`src/rtl/spi_pkg.sv`:
```
`default_nettype none
// ============================================================================
// Module   : spi_pkg
// Purpose  : Shared types and constants for the SPI master controller.
//            - cmd_e   : 2-bit command codes carried in the frame header
//            - state_e : controller FSM states
//            - FRAME_BITS / DATA_BITS : outgoing frame and read-data widths
// Revision : 1.0 - initial release
// ============================================================================
package spi_pkg;

    typedef enum logic [1:0] {
        CMD_WR_ADDR = 2'b00,
        CMD_WR_DATA = 2'b01,
        CMD_RD_ADDR = 2'b10,
        CMD_RD_DATA = 2'b11
    } cmd_e;

    typedef enum logic [2:0] {
        IDLE  = 3'd0,
        START = 3'd1,
        SHIFT = 3'd2,
        TURN  = 3'd3,
        RECV  = 3'd4,
        DONE  = 3'd5
    } state_e;

    localparam int FRAME_BITS = 10;
    localparam int DATA_BITS  = 8;

endpackage
`default_nettype wire

```
`src/rtl/spi_shifter.sv`:
```
`default_nettype none
// ============================================================================
// Module   : spi_shifter
// Purpose  : Parallel-load shift register, MSB-first serial out and serial in.
//            The same register carries the outgoing command frame and then
//            collects the incoming read byte in its low bits.
// Ports    : clk, rst_n      - clock, async active-low reset
//            load/load_value - parallel load (wins over shift)
//            shift_en        - shift left by one, serial_in enters at bit 0
//            serial_out      - current MSB
//            rx_value        - low RX_BITS of the register (received data)
// Revision : 1.0 - initial release
// ============================================================================
module spi_shifter
    import spi_pkg::*;
#(
    parameter int WIDTH   = FRAME_BITS,
    parameter int RX_BITS = DATA_BITS
)
(
    input  logic               clk,
    input  logic               rst_n,
    input  logic               load,
    input  logic [WIDTH-1:0]   load_value,
    input  logic               shift_en,
    input  logic               serial_in,
    output logic               serial_out,
    output logic [RX_BITS-1:0] rx_value
);

    logic [WIDTH-1:0] r_shreg;

    always_ff @(posedge clk or negedge rst_n) begin
        if (!rst_n) begin
            r_shreg <= '0;
        end else if (load) begin
            r_shreg <= load_value;
        end else if (shift_en) begin
            r_shreg <= {r_shreg[WIDTH-2:0], serial_in};
        end
    end

    assign serial_out = r_shreg[WIDTH-1];
    assign rx_value   = r_shreg[RX_BITS-1:0];

endmodule
`default_nettype wire

```
`src/rtl/spi_master_ctrl.sv`:
```
`default_nettype none
// ============================================================================
// Module   : spi_master_ctrl
// Purpose  : SPI master. Each accepted host request is sent as one ss_n-framed
//            10-bit command {cmd, data} MSB first on mosi; read-data commands
//            then wait TURN_CYCLES and shift 8 bits in from miso, returned on
//            the response port. Single clock domain (no SCLK).
// Ports    : clk, rst_n (async, active-low)
//            req_valid/req_ready/req_cmd/req_data - host request
//            rsp_valid/rsp_data                   - read-data response
//            rsp_err  - only with SPI_MASTER_SEQ_CHECK_EN: read data requested
//                       before any read-address frame completed
//            busy                                 - not IDLE
//            ss_n/mosi/miso                       - SPI pins
// Config   : `define SPI_MASTER_SEQ_CHECK_EN adds rsp_err and its tracking flag.
// Revision : 1.0 - initial release
// ============================================================================
module spi_master_ctrl
    import spi_pkg::*;
#(
    parameter int TURN_CYCLES = 2
)
(
    input  logic       clk,
    input  logic       rst_n,
    input  logic       req_valid,
    output logic       req_ready,
    input  logic [1:0] req_cmd,
    input  logic [7:0] req_data,
    output logic       rsp_valid,
    output logic [7:0] rsp_data,
`ifdef SPI_MASTER_SEQ_CHECK_EN
    output logic       rsp_err,
`endif
    output logic       busy,
    output logic       ss_n,
    output logic       mosi,
    input  logic       miso
);

    localparam logic [3:0] c_bit_last  = 4'(FRAME_BITS - 1);
    localparam logic [3:0] c_turn_last = 4'(TURN_CYCLES - 1);
    localparam logic [2:0] c_rx_last   = 3'(DATA_BITS - 1);

    state_e                  r_state;
    state_e                  w_next_state;
    cmd_e                    r_cmd;
    logic [3:0]              r_bit_cnt;
    logic [3:0]              r_turn_cnt;
    logic [2:0]              r_rx_cnt;
    logic [7:0]              r_rsp_data;

    logic                    w_accept;
    logic [FRAME_BITS-1:0]   w_load_value;
    logic                    w_shift_en;
    logic                    w_serial_in;
    logic                    w_serial_out;
    logic [DATA_BITS-1:0]    w_rx_value;

    assign w_accept     = req_valid && (r_state == IDLE);
    // Read-data frames carry no payload: zeros go out instead of req_data.
    assign w_load_value = {req_cmd, (req_cmd == CMD_RD_DATA) ? {DATA_BITS{1'b0}} : req_data};
    assign w_shift_en   = (r_state == SHIFT) || (r_state == RECV);
    assign w_serial_in  = (r_state == RECV) ? miso : 1'b0;

    spi_shifter #(
        .WIDTH   (FRAME_BITS),
        .RX_BITS (DATA_BITS)
    ) u_shifter (
        .clk        (clk),
        .rst_n      (rst_n),
        .load       (w_accept),
        .load_value (w_load_value),
        .shift_en   (w_shift_en),
        .serial_in  (w_serial_in),
        .serial_out (w_serial_out),
        .rx_value   (w_rx_value)
    );

    always_ff @(posedge clk or negedge rst_n) begin
        if (!rst_n) begin
            r_state <= IDLE;
        end else begin
            r_state <= w_next_state;
        end
    end

    // Outputs are decoded from the state register so that an asynchronous
    // reset drops ss_n and busy immediately, without waiting for an edge.
    always_comb begin
        w_next_state = r_state;
        req_ready    = 1'b0;
        busy         = 1'b1;
        ss_n         = 1'b0;
        mosi         = 1'b0;
        rsp_valid    = 1'b0;
        case (r_state)
            IDLE: begin
                req_ready = 1'b1;
                busy      = 1'b0;
                ss_n      = 1'b1;
                if (req_valid) begin
                    w_next_state = START;
                end
            end
            START: begin
                w_next_state = SHIFT;
            end
            SHIFT: begin
                mosi = w_serial_out;
                if (r_bit_cnt == c_bit_last) begin
                    w_next_state = (r_cmd == CMD_RD_DATA) ? TURN : DONE;
                end
            end
            TURN: begin
                if (r_turn_cnt == c_turn_last) begin
                    w_next_state = RECV;
                end
            end
            RECV: begin
                if (r_rx_cnt == c_rx_last) begin
                    w_next_state = DONE;
                end
            end
            DONE: begin
                ss_n         = 1'b1;
                rsp_valid    = (r_cmd == CMD_RD_DATA);
                w_next_state = IDLE;
            end
            default: begin
                ss_n         = 1'b1;
                w_next_state = IDLE;
            end
        endcase
    end

    // Counters run only inside their own state and return to zero on exit.
    always_ff @(posedge clk or negedge rst_n) begin
        if (!rst_n) begin
            r_bit_cnt  <= '0;
            r_turn_cnt <= '0;
            r_rx_cnt   <= '0;
        end else begin
            r_bit_cnt  <= ((r_state == SHIFT) && (r_bit_cnt  != c_bit_last))  ? r_bit_cnt  + 4'd1 : 4'd0;
            r_turn_cnt <= ((r_state == TURN)  && (r_turn_cnt != c_turn_last)) ? r_turn_cnt + 4'd1 : 4'd0;
            r_rx_cnt   <= ((r_state == RECV)  && (r_rx_cnt   != c_rx_last))   ? r_rx_cnt   + 3'd1 : 3'd0;
        end
    end

    // The response byte is captured on the last receive cycle (including that
    // cycle's miso bit) so it is already on rsp_data when DONE raises rsp_valid.
    always_ff @(posedge clk or negedge rst_n) begin
        if (!rst_n) begin
            r_cmd      <= CMD_WR_ADDR;
            r_rsp_data <= '0;
        end else begin
            if (w_accept) begin
                r_cmd <= cmd_e'(req_cmd);
            end
            if ((r_state == RECV) && (r_rx_cnt == c_rx_last)) begin
                r_rsp_data <= {w_rx_value[DATA_BITS-2:0], miso};
            end
        end
    end

    assign rsp_data = r_rsp_data;

`ifdef SPI_MASTER_SEQ_CHECK_EN
    logic r_rd_addr_set;

    always_ff @(posedge clk or negedge rst_n) begin
        if (!rst_n) begin
            r_rd_addr_set <= 1'b0;
        end else if ((r_state == DONE) && (r_cmd == CMD_RD_ADDR)) begin
            r_rd_addr_set <= 1'b1;
        end
    end

    assign rsp_err = (r_state == DONE) && (r_cmd == CMD_RD_DATA) && !r_rd_addr_set;
`endif

endmodule
`default_nettype wire
```
`config.mk`:
```
export PLATFORM = asap7
export DESIGN_NAME = spi_master_ctrl
export DESIGN_NICKNAME = d
export VERILOG_FILES = /design/src/rtl/spi_pkg.sv /design/src/rtl/spi_shifter.sv /design/src/rtl/spi_master_ctrl.sv
export SDC_FILE = /design/constraint.sdc
export NUM_CORES = 1
export LEC_CHECK = 0
export ABC_AREA = 1
export BUFFER_PORTS_ARGS = -buffer_cell BUFx2_ASAP7_75t_R
export CORE_MARGIN = 1
export CORE_UTILIZATION = 43
export CORNER = BC
export DETAILED_ROUTE_END_ITERATION = 6
export GPL_ROUTABILITY_DRIVEN = 1
export PLACE_DENSITY = 0.73
export SETUP_SLACK_MARGIN = 2.0
export SLEW_MARGIN = 20
export SYNTH_ARGS = -nofsm -noshare
export SYNTH_HDL_FRONTEND = slang
export SYNTH_HIERARCHICAL = 1
export SYNTH_MINIMUM_KEEP_SIZE = 0
export SYNTH_SLANG_ARGS = --single-unit
```
`constraint.sdc`:
```
# times in ps, capacitances in fF
create_clock -name clk -period 402 [get_ports clk]
set_input_delay 80.4 -clock clk [delete_from_list [all_inputs] [get_ports clk]]
set_output_delay 80.4 -clock clk [all_outputs]
set_load 0.5 [all_outputs]
```
### Word level (Yosys, flattened, before mapping)

Index checks and enable logic that the tools add are counted.

* add/subtract/negate cells: 3
* multiply operators: 0
* div/mod/pow operators: 0
* magnitude comparators: 0
* equal/unequal tests: 17
* shift-type cells: 0
* multiplexer cells: 18
* bitwise logic cells: 0
* reductions and logical operators: 10

Operators by type and width (count)
* $mux 10: 2
* $mux 3: 6
* $pmux 3 s5: 1
* $eq 3x3->1 const B: 3
* $add 4x1->4 const B: 2
* $mux 4: 2
* $mux 8: 1
* $eq 3x2->1 const B: 2
* $mux 1: 6
* $ne 2x2->1 const B: 3
* $logic_and 1x1->1: 5
* $eq 2x2->1 const B: 2
* $eq 4x1->1 const B: 1
* $eq 4x4->1 const B: 1
* $ne 4x1->1 const B: 1
* $ne 4x4->1 const B: 1
* $reduce_and 4->1: 1
* $reduce_or 4->1: 1
* $add 3x1->3 const B: 1
* $eq 3x1->1 const B: 1
* $logic_not 3->1: 1
* $ne 3x3->1 const B: 1
* $ne 2x1->1 const B: 1
* $reduce_bool 2->1: 1
* $logic_or 1x1->1: 1

* register bits: 34
* bits in latches: 0
* memory bits (writable): 0
* bits in read-only memories: 0
* input port bits: 14
* output and inout bits: 13
* logic and storage cells: 55
* memories: 0

### Longest topological paths before layout

Gate-level depths: netlist of run 1.

* depth after elaboration: 4
* mapped depth: 9
* gate-level depth less buffers: 8

### Hierarchy

Netlist of run 1, hierarchy kept.

Modules (own cells, without submodules)
* spi_master_ctrl: instances 1, cells an instance 144, area each 20.295 um2, sequential area each 9.098 um2
* spi_shifter: instances 1, cells an instance 83, area each 10.366 um2, sequential area each 3.791 um2

### Worst setup path before layout of run 1

OpenSTA, ideal clock, no wires.

* path type: reg2out
* from: register r_state[2]
* to: output port ss_n
* data arrival time: 135.5 ps
* required time: 321.6 ps
* path slack: 186.1 ps
* stages on the path, launching flop included: 6
* buffers on the path: 0
* cells stage by stage: DFFASRHQNx1 > INVx5 > NOR2x2 > NAND2x2 > NAND2x1 > AOI21x1

* longest elaborated chain between the ends: 3
* elaborated cells on any way between the ends: 6
* classes of those cells: 4 x eq/ne; 1 x mux; 1 x reduce/logical

RTL lines
* start, declared: line spi_master_ctrl.sv:45 `state_e r_state;`
* start signal, assigned: line spi_master_ctrl.sv:84 `r_state <= w_next_state;`
* $eq 3x3->1 (tied with other cells): line spi_master_ctrl.sv:97 `case (r_state)`
* $reduce_or 4->1 (no line) (*)
* $mux 1 (*): line spi_master_ctrl.sv:97
* end, declared: line spi_master_ctrl.sv:36 `output logic ss_n,`

Mark *: on every way between the ends. The rest lies on a longest branch, timed or not.

### Worst setup path in the final report of run 1

* from: register r_state[0]
* to: output port ss_n

Same word-level chain as after synthesis.

==> metrics.yaml, run 1 <==
floorplanning:
  die_area_um2: 109
  start_util_pct: 45.1
  core-area_um2: 67.8
  rows: 30
  top_level_ports: 27
  die_h_um: 10.4
  die_x_um: 10.4
status:
  status: "completed"
detailed_routing:
  via_per_inst: 5.41
  wirelength_um: 440
  vias: 1839
  wl_m4_um: 23
  firstDrtPassIters: 2
  wl_m3_um: 215
  wire_per_inst_um: 1.29
  drc: 0
  drt_iter0_drc: 35
  m2_length_um: 185
  antenna_left: 0
cts:
  clk_path_buf_depth: 2
  cts_setup_buffers: 0
  cts_sinks: 34
  cts_resized: 0
  root_buffer: "BUFx2"
  cts_tree: "built"
  insertion_delay_ps: 38
  cts_inserted_buffers: 5
  cts_hold_buf: 0
  clk_pin_slew_ps: 22
  htree_levels: 2
timing:
  whs_ps: 47.1
  slew_viol_final: 0
  setup_tns_ps: 0
  rsz0062_at_grt: "false"
  worst_pin_slew_ps: 108
  min_period_over_period_pct: 72.1
  fin_ws_ps: 112
  fmaxAchievable_mhz: 3450
  setup_violations: 0
  maxSlewHeadroom_pct: 66.2
  finalClockSkew_ps: 3.68
  final-hold-violation-count: 0
  fin_crit_ps: 290
pwr:
  power.density_nw_per_um2: 15600
  leakage_nw: 16.5
  finalPower_uw: 548
  vdd_drop_max_v: 0.00372
worst_setup_path:
  cpPeakStageDelay_ps: 75
  start_kind: "flip-flop"
  arrival_ps: 210
  crit_family: "flip-flops"
  slowest_stage: "DFFASRHQNx1"
  worstSetupPathType: "reg2out"
  path_buf_inv: 1
  cp-end-kind: "output port"
  required_ps: 322
  cp_max_fo: 6
  path_cells: "NAND3x2, NAND2x1, AOI21x1, BUFx2"
flow_run:
  maxCapViolCount: 0
layout:
  final_area_um2: 35.0
  area_growth_pct: 14.4
  antenna_cells: 0
  drive_gt1_share_pct: 28.2
  postLayoutCoreUtil_pct: 51.6
  layout.nets: 293
  fillers: 384
  layout.cells.non_filler: 340
place:
  place_ws_ps: 154
  place_inst: 332
  hpwl_um: 340
  place_area_um2: 34.2
  gp_congestion: 0.530
  io_buffers: 26
yosys:
  syn-cell-area_um2: 30.6
  synthCells: 226
  yosysWarnings: 33
  syn_avg_cell_area_um2: 0.135
global_routing:
  grt_first_pass_wirelength_um: 750
  gr-total-overflow: 0
  grt_usage_pct: 5.35
  grt_max_degree: 35
  grt_pass1_vias: 1709
worst_hold_path:
  hp-class: "reg2reg"
## registers in the layout, indices dropped and copies added (netlist names)
| name | flops |
|---|---|
| u_shifter/r_shreg | 10 |
| rsp_data | 8 |
| r_bit_cnt | 4 |
| r_turn_cnt | 4 |
| r_rx_cnt | 3 |
| r_state | 3 |
| r_cmd | 2 |
## path summary, 6_finish.rpt
path	from	endpoint	slack, ps	cells after the start
max	r_state[0]	ss_n	112	4
min	r_rx_cnt[2]	r_rx_cnt[2]	47	1
max reg2reg	r_state[1]	u_shifter/r_shreg[3]	162	6
min reg2reg	r_rx_cnt[2]	r_rx_cnt[2]	47	1
max in group asynchronous	rst_n	u_shifter/r_shreg[8]	321	1
min in group asynchronous	rst_n	rsp_data[4]	59	1
## final cells by class
class	instances	area (um2)	share of cell area (%)
clock buffers	8	0.846	2.42
inverters	43	2.08	5.96
multi-input cells	135	14.1	40.1
flip-flops and latches	34	12.9	36.8
well taps	60	1.75	5.00
tie cells	34	1.49	4.25
repair buffers	26	1.90	5.41
## layout by cell type (no fill, tap or decap), types with 2 or more instances in the layout
cell / instances
BUFx2: 32
OA21x2: 9
AOI21x1: 5
NOR2x1: 30
AO21x1: 11
NAND2x2: 7
INVx1: 38
DFFASRHQNx1: 34
XOR2x2: 2
INVx2: 2
AND3x1: 13
TIEHIx1: 34
NAND2x1: 19
OAI21x1: 14
AND2x2: 12
NOR2x2: 6
## worst reg2reg max path: stages, from the launching register on
cell and delay (ps):
DFFASRHQNx1 73, NAND2x2 29, NOR2x2 13, AND2x4 25, NOR2x2 59, NAND2x1 20
OAI21x1 8
## per-layer routing
layer | GRT usage (%) | part of all wire, % | up-vias
M7 | 0 | 0 | -
M6 | 0 | 0 | 0
M5 | 2.31 | 3.6 | 0
M4 | 1.55 | 5.2 | 21
M3 | 10.6 | 49 | 60
M2 | 11.8 | 42 | 1008
M1 | - | - | 750
## power by group
part           leakage [nW]  switching, mW  internal [mW]
clock network         0.641         0.0425         0.0477
registers              3.58         0.0386          0.138
logic                  12.3          0.181          0.100
Power figures use the tool's default switching activity.
==> run 2, diff against run 1 <==
- clock period: 402 -> 290 ps (I/O delays scaled with it)
==> metrics.yaml, run 2 (same netlist as run 1, synthesis figures left out) <==
status:
  status: "completed"
detailed_routing:
  antenna_left: 0
  wire_per_inst_um: 1.30
  via_per_inst: 5.25
  vias: 1784
  wirelength_um: 442
  drt_iter0_drc: 28
  drc: 0
  firstDrtPassIters: 3
cts:
  cts_inserted_buffers: 5
  cts_tree: "built"
  clk_path_buf_depth: 2
  cts_hold_buf: 0
  cts_resized: 0
  insertion_delay_ps: 37
  htree_levels: 2
  cts_sinks: 34
  root_buffer: "BUFx2"
  cts_setup_buffers: 0
  clk_pin_slew_ps: 22
layout:
  drive_gt1_share_pct: 28.2
  layout.nets: 293
  layout_common_cells: "INVx1 (38), DFFASRHQNx1 (34), TIEHIx1 (34)"
  antenna_cells: 0
  area_growth_pct: 14.4
  largest_reg_flops: 10
  regMostFlops: "u_shifter/r_shreg"
  final_area_um2: 35.0
  final_common_cell: "INVx1"
  layout.cells.non_filler: 340
place:
  place_area_um2: 34.2
  io_buffers: 26
  place_inst: 332
  place_ws_ps: 63.4
  gp_congestion: 0.505
  hpwl_um: 353
worst_hold_path:
  worstHoldEndpoint: "r_cmd[1]"
  hp-class: "in2reg"
  min-delay-start: "req_cmd[1]"
  min_path_cells: 2
timing:
  maxSlewHeadroom_pct: 65.4
  setup_tns_ps: 0
  fin_ws_ps: 22.6
  rsz0062_at_grt: "false"
  final-hold-violation-count: 0
  slew_viol_final: 0
  fmaxAchievable_mhz: 3740
  worst_pin_slew_ps: 111
  min_period_over_period_pct: 92.2
  setup_violations: 0
  finalClockSkew_ps: 2.90
  fin_crit_ps: 267
worst_setup_path:
  start_kind: "flip-flop"
  cp-end-kind: "output port"
  slowest_stage: "DFFASRHQNx1"
  path_cells: "NOR2x2, NAND2x2, NAND2x1, AOI21x1, BUFx2"
  rr_endpoint: "u_shifter/r_shreg[3]"
  arrival_ps: 209
  r2r_start: "r_state[1]"
  cpPeakStageDelay_ps: 74
  r2r_setup_slack_ps: 52
  worstSetupPathType: "reg2out"
  cp_max_fo: 6
  rr_worst_depth: 6
  required_ps: 232
floorplanning:
  die_x_um: 10.4
  top_level_ports: 27
  rows: 30
  start_util_pct: 45.1
  die_h_um: 10.4
  core-area_um2: 67.8
  die_area_um2: 109
global_routing:
  gr-total-overflow: 0
  grt_pass1_vias: 1734
  grt_usage_pct: 5.30
  grt_max_degree: 35
  grt_first_pass_wirelength_um: 754
pwr:
  leakage_nw: 16.5
  vdd_drop_max_v: 0.00452
  power.density_nw_per_um2: 21700
flow_run:
  maxCapViolCount: 0
[run 2: cell counts in the layout (fill, tap and decap cells not counted)]
No cell type changed its count.
[run 2: worst max-delay path by stage]
stage	from	endpoint	slack, ps	cells after the start
after global routing	r_state[1]	ss_n	13	5
after CTS	r_state[0]	ss_n	21	4
after floorplan	r_state[2]	u_shifter/r_shreg[1]	91	7
final	r_state[1]	ss_n	23	5
after detailed placement	r_state[1]	u_shifter/r_shreg[0]	63	6
after global placement	r_state[0]	u_shifter/r_shreg[0]	66	5
[run 2: stage by stage]
step	util, %	power [mW]	hold slack, ps
2_1_floorplan	-	0.652	41.1
3_3_place_gp	50.4	0.637	46.4
3_5_place_dp	50.4	0.642	47.1
4_1_cts	51.6	0.764	33.0
5_1_grt	51.6	0.789	31.7
6_report	51.6	0.760	33.7
[run 2: layout make-up]
type                    instances  area (um2)
fillers                       383        32.8
multi-input cells             135        14.1
flip-flops and latches         34        12.9
inverters                      43        2.08
repair buffers                 26        1.90
well taps                      60        1.75
tie cells                      34        1.49
clock buffers                   8       0.846
[run 2: worst max-delay path, delay by kind of cell, from the launching register on]
| kind | cells | cell delay (ps) |
|---|---|---|
| flip-flops | 1 | 74 |
| buffers and inverters | 1 | 15 |
| AND/OR/NAND/NOR | 3 | 68 |
| AO/OA/AOI/OAI | 1 | 14 |
[run 2: report_power, final]
part / total, mW / switching [mW] / leakage [nW] / internal [mW]
clock: 0.125 / 0.0584 / 0.641 / 0.0662
sequential: 0.245 / 0.0542 / 3.58 / 0.191
combinational: 0.390 / 0.251 / 12.3 / 0.139
total: 0.760 / 0.364 / 16.5 / 0.396
[run 2: routing by layer]
metal | wire length (um) | GRT usage, % | vias to the layer above
M5 | 18 | 2.08 | 0
M3 | 219 | 10.7 | 65
M6 | 0 | 0 | 0
M4 | 28 | 1.74 | 19
M7 | 0 | 0 | -
M2 | 176 | 11.4 | 950
M1 | - | - | 750
==> run 3, diff against run 2 <==
- REMOVE_ABC_BUFFERS: default -> 1
==> metrics.yaml, run 3 (same netlist as run 1, synthesis figures left out) <==
detailed_routing:
  wirelength_um: 475
  drt_iter0_drc: 46
  vias: 1871
  drc: 0
  firstDrtPassIters: 2
  antenna_left: 0
  via_per_inst: 5.52
  wire_per_inst_um: 1.40
floorplanning:
  die_x_um: 10.4
  die_h_um: 10.4
  core-area_um2: 67.8
  rows: 30
  start_util_pct: 45.1
  top_level_ports: 27
  die_area_um2: 109
layout:
  layout.cells.non_filler: 339
  drive_gt1_share_pct: 28.0
  fillers: 387
  final_common_cell: "INVx1"
  regMostFlops: "u_shifter/r_shreg"
  antenna_cells: 0
  postLayoutCoreUtil_pct: 51.6
  layout_common_cells: "INVx1 (38), DFFASRHQNx1 (34), TIEHIx1 (34)"
  area_growth_pct: 14.4
  layout.nets: 293
  largest_reg_flops: 10
worst_hold_path:
  min_path_cells: 2
  hp-class: "in2reg"
  worstHoldEndpoint: "r_cmd[1]"
  min-delay-start: "req_cmd[1]"
cts:
  cts_sinks: 34
  cts_tree: "built"
  insertion_delay_ps: 37
  htree_levels: 2
  clk_pin_slew_ps: 23
  cts_hold_buf: 0
  cts_resized: 0
  clk_path_buf_depth: 2
  cts_setup_buffers: 0
  cts_inserted_buffers: 5
  root_buffer: "BUFx2"
worst_setup_path:
  worstSetupPathType: "reg2out"
  cpPeakStageDelay_ps: 75
  required_ps: 232
  path_cells: "NAND3x2, NAND2x1, AOI21x1, BUFx2"
  slowest_stage: "DFFASRHQNx1"
  crit_family: "flip-flops"
  rr_worst_depth: 6
  cp_max_fo: 6
  r2r_setup_slack_ps: 55
  arrival_ps: 212
  cp-end-kind: "output port"
  rr_endpoint: "u_shifter/r_shreg[3]"
  start_kind: "flip-flop"
  r2r_start: "r_state[1]"
  path_buf_inv: 1
global_routing:
  grt_usage_pct: 5.65
  grt_max_degree: 35
  grt_pass1_vias: 1749
  grt_first_pass_wirelength_um: 797
  gr-total-overflow: 0
flow_run:
  maxCapViolCount: 0
place:
  gp_congestion: 0.539
  place_inst: 332
  io_buffers: 26
  hpwl_um: 353
timing:
  slew_viol_final: 0
  rsz0062_at_grt: "false"
  setup_tns_ps: 0
  fin_crit_ps: 270
  min_period_over_period_pct: 93.0
  setup_violations: 0
  worst_pin_slew_ps: 111
  final-hold-violation-count: 0
  finalClockSkew_ps: 3.13
  maxSlewHeadroom_pct: 65.4
  fmaxAchievable_mhz: 3710
pwr:
  finalPower_uw: 764
  power.density_nw_per_um2: 21800
  vdd_drop_max_v: 0.00507
  leakage_nw: 16.6
status:
  status: "completed"
run 3: changes by cell type in the layout (fill, tap and decap cells not counted), sizes merged:
cell	delta
BUF	-1
run 3: worst max path at each step:
stage / from / depth (start not counted) / to / slack [ps]
2_1_floorplan: r_state[0] / 5 / u_shifter/r_shreg[0] / 75
6_report: r_state[0] / 4 / ss_n / 20
4_1_cts: r_state[0] / 4 / ss_n / 18
3_3_place_gp: r_state[0] / 4 / ss_n / 65
5_1_grt: r_state[1] / 5 / ss_n / 10
3_5_place_dp: r_state[1] / 6 / u_shifter/r_shreg[0] / 61
run 3: per-stage QoR:
step | cell area, um2 | hold WS, ps | setup WS (ps)
6_report | 35.0 | 32.9 | 20.2
5_1_grt | 35.0 | 30.1 | 9.95
4_1_cts | 35.0 | 31.9 | 18.2
3_5_place_dp | 34.2 | 46.9 | 61.2
3_3_place_gp | 34.2 | 46.7 | 64.7
2_1_floorplan | 30.5 | 41.1 | 75.0
run 3: power breakdown:
part           internal [mW]  switching, mW  total (mW)
clock network         0.0697         0.0594       0.129
logic                  0.138          0.250       0.389
registers              0.191         0.0548       0.246
total                  0.399          0.365       0.764
run 3: cell type report:
type,instances,area (um2),share of cell area (%)
tie,34,1.49,4.25
inverter,43,2.08,5.96
timing repair buffer,26,1.90,5.42
multi-input combinational,135,14.1,40.2
clock buffer,7,0.831,2.38
sequential,34,12.9,36.8
tap,60,1.75,5.00
run 3: worst reg2reg max path, stage delays in order (launching register included):
cell and delay (ps):
DFFASRHQNx1 74, NAND2x2 28, NOR2x2 13, AND2x4 28
NOR2x2 52, NAND2x1 18, OAI21x1 8
run 3: per-layer routing:
metal / GRT usage [%] / wire length (um) / up-vias
M3: 10.5 / 225 / 69
M1: - / - / 749
M4: 2.33 / 29 / 17
M7: 0 / 0 / -
M2: 13.0 / 204 / 1036
M6: 0 / 0 / 0
M5: 1.96 / 15 / 0
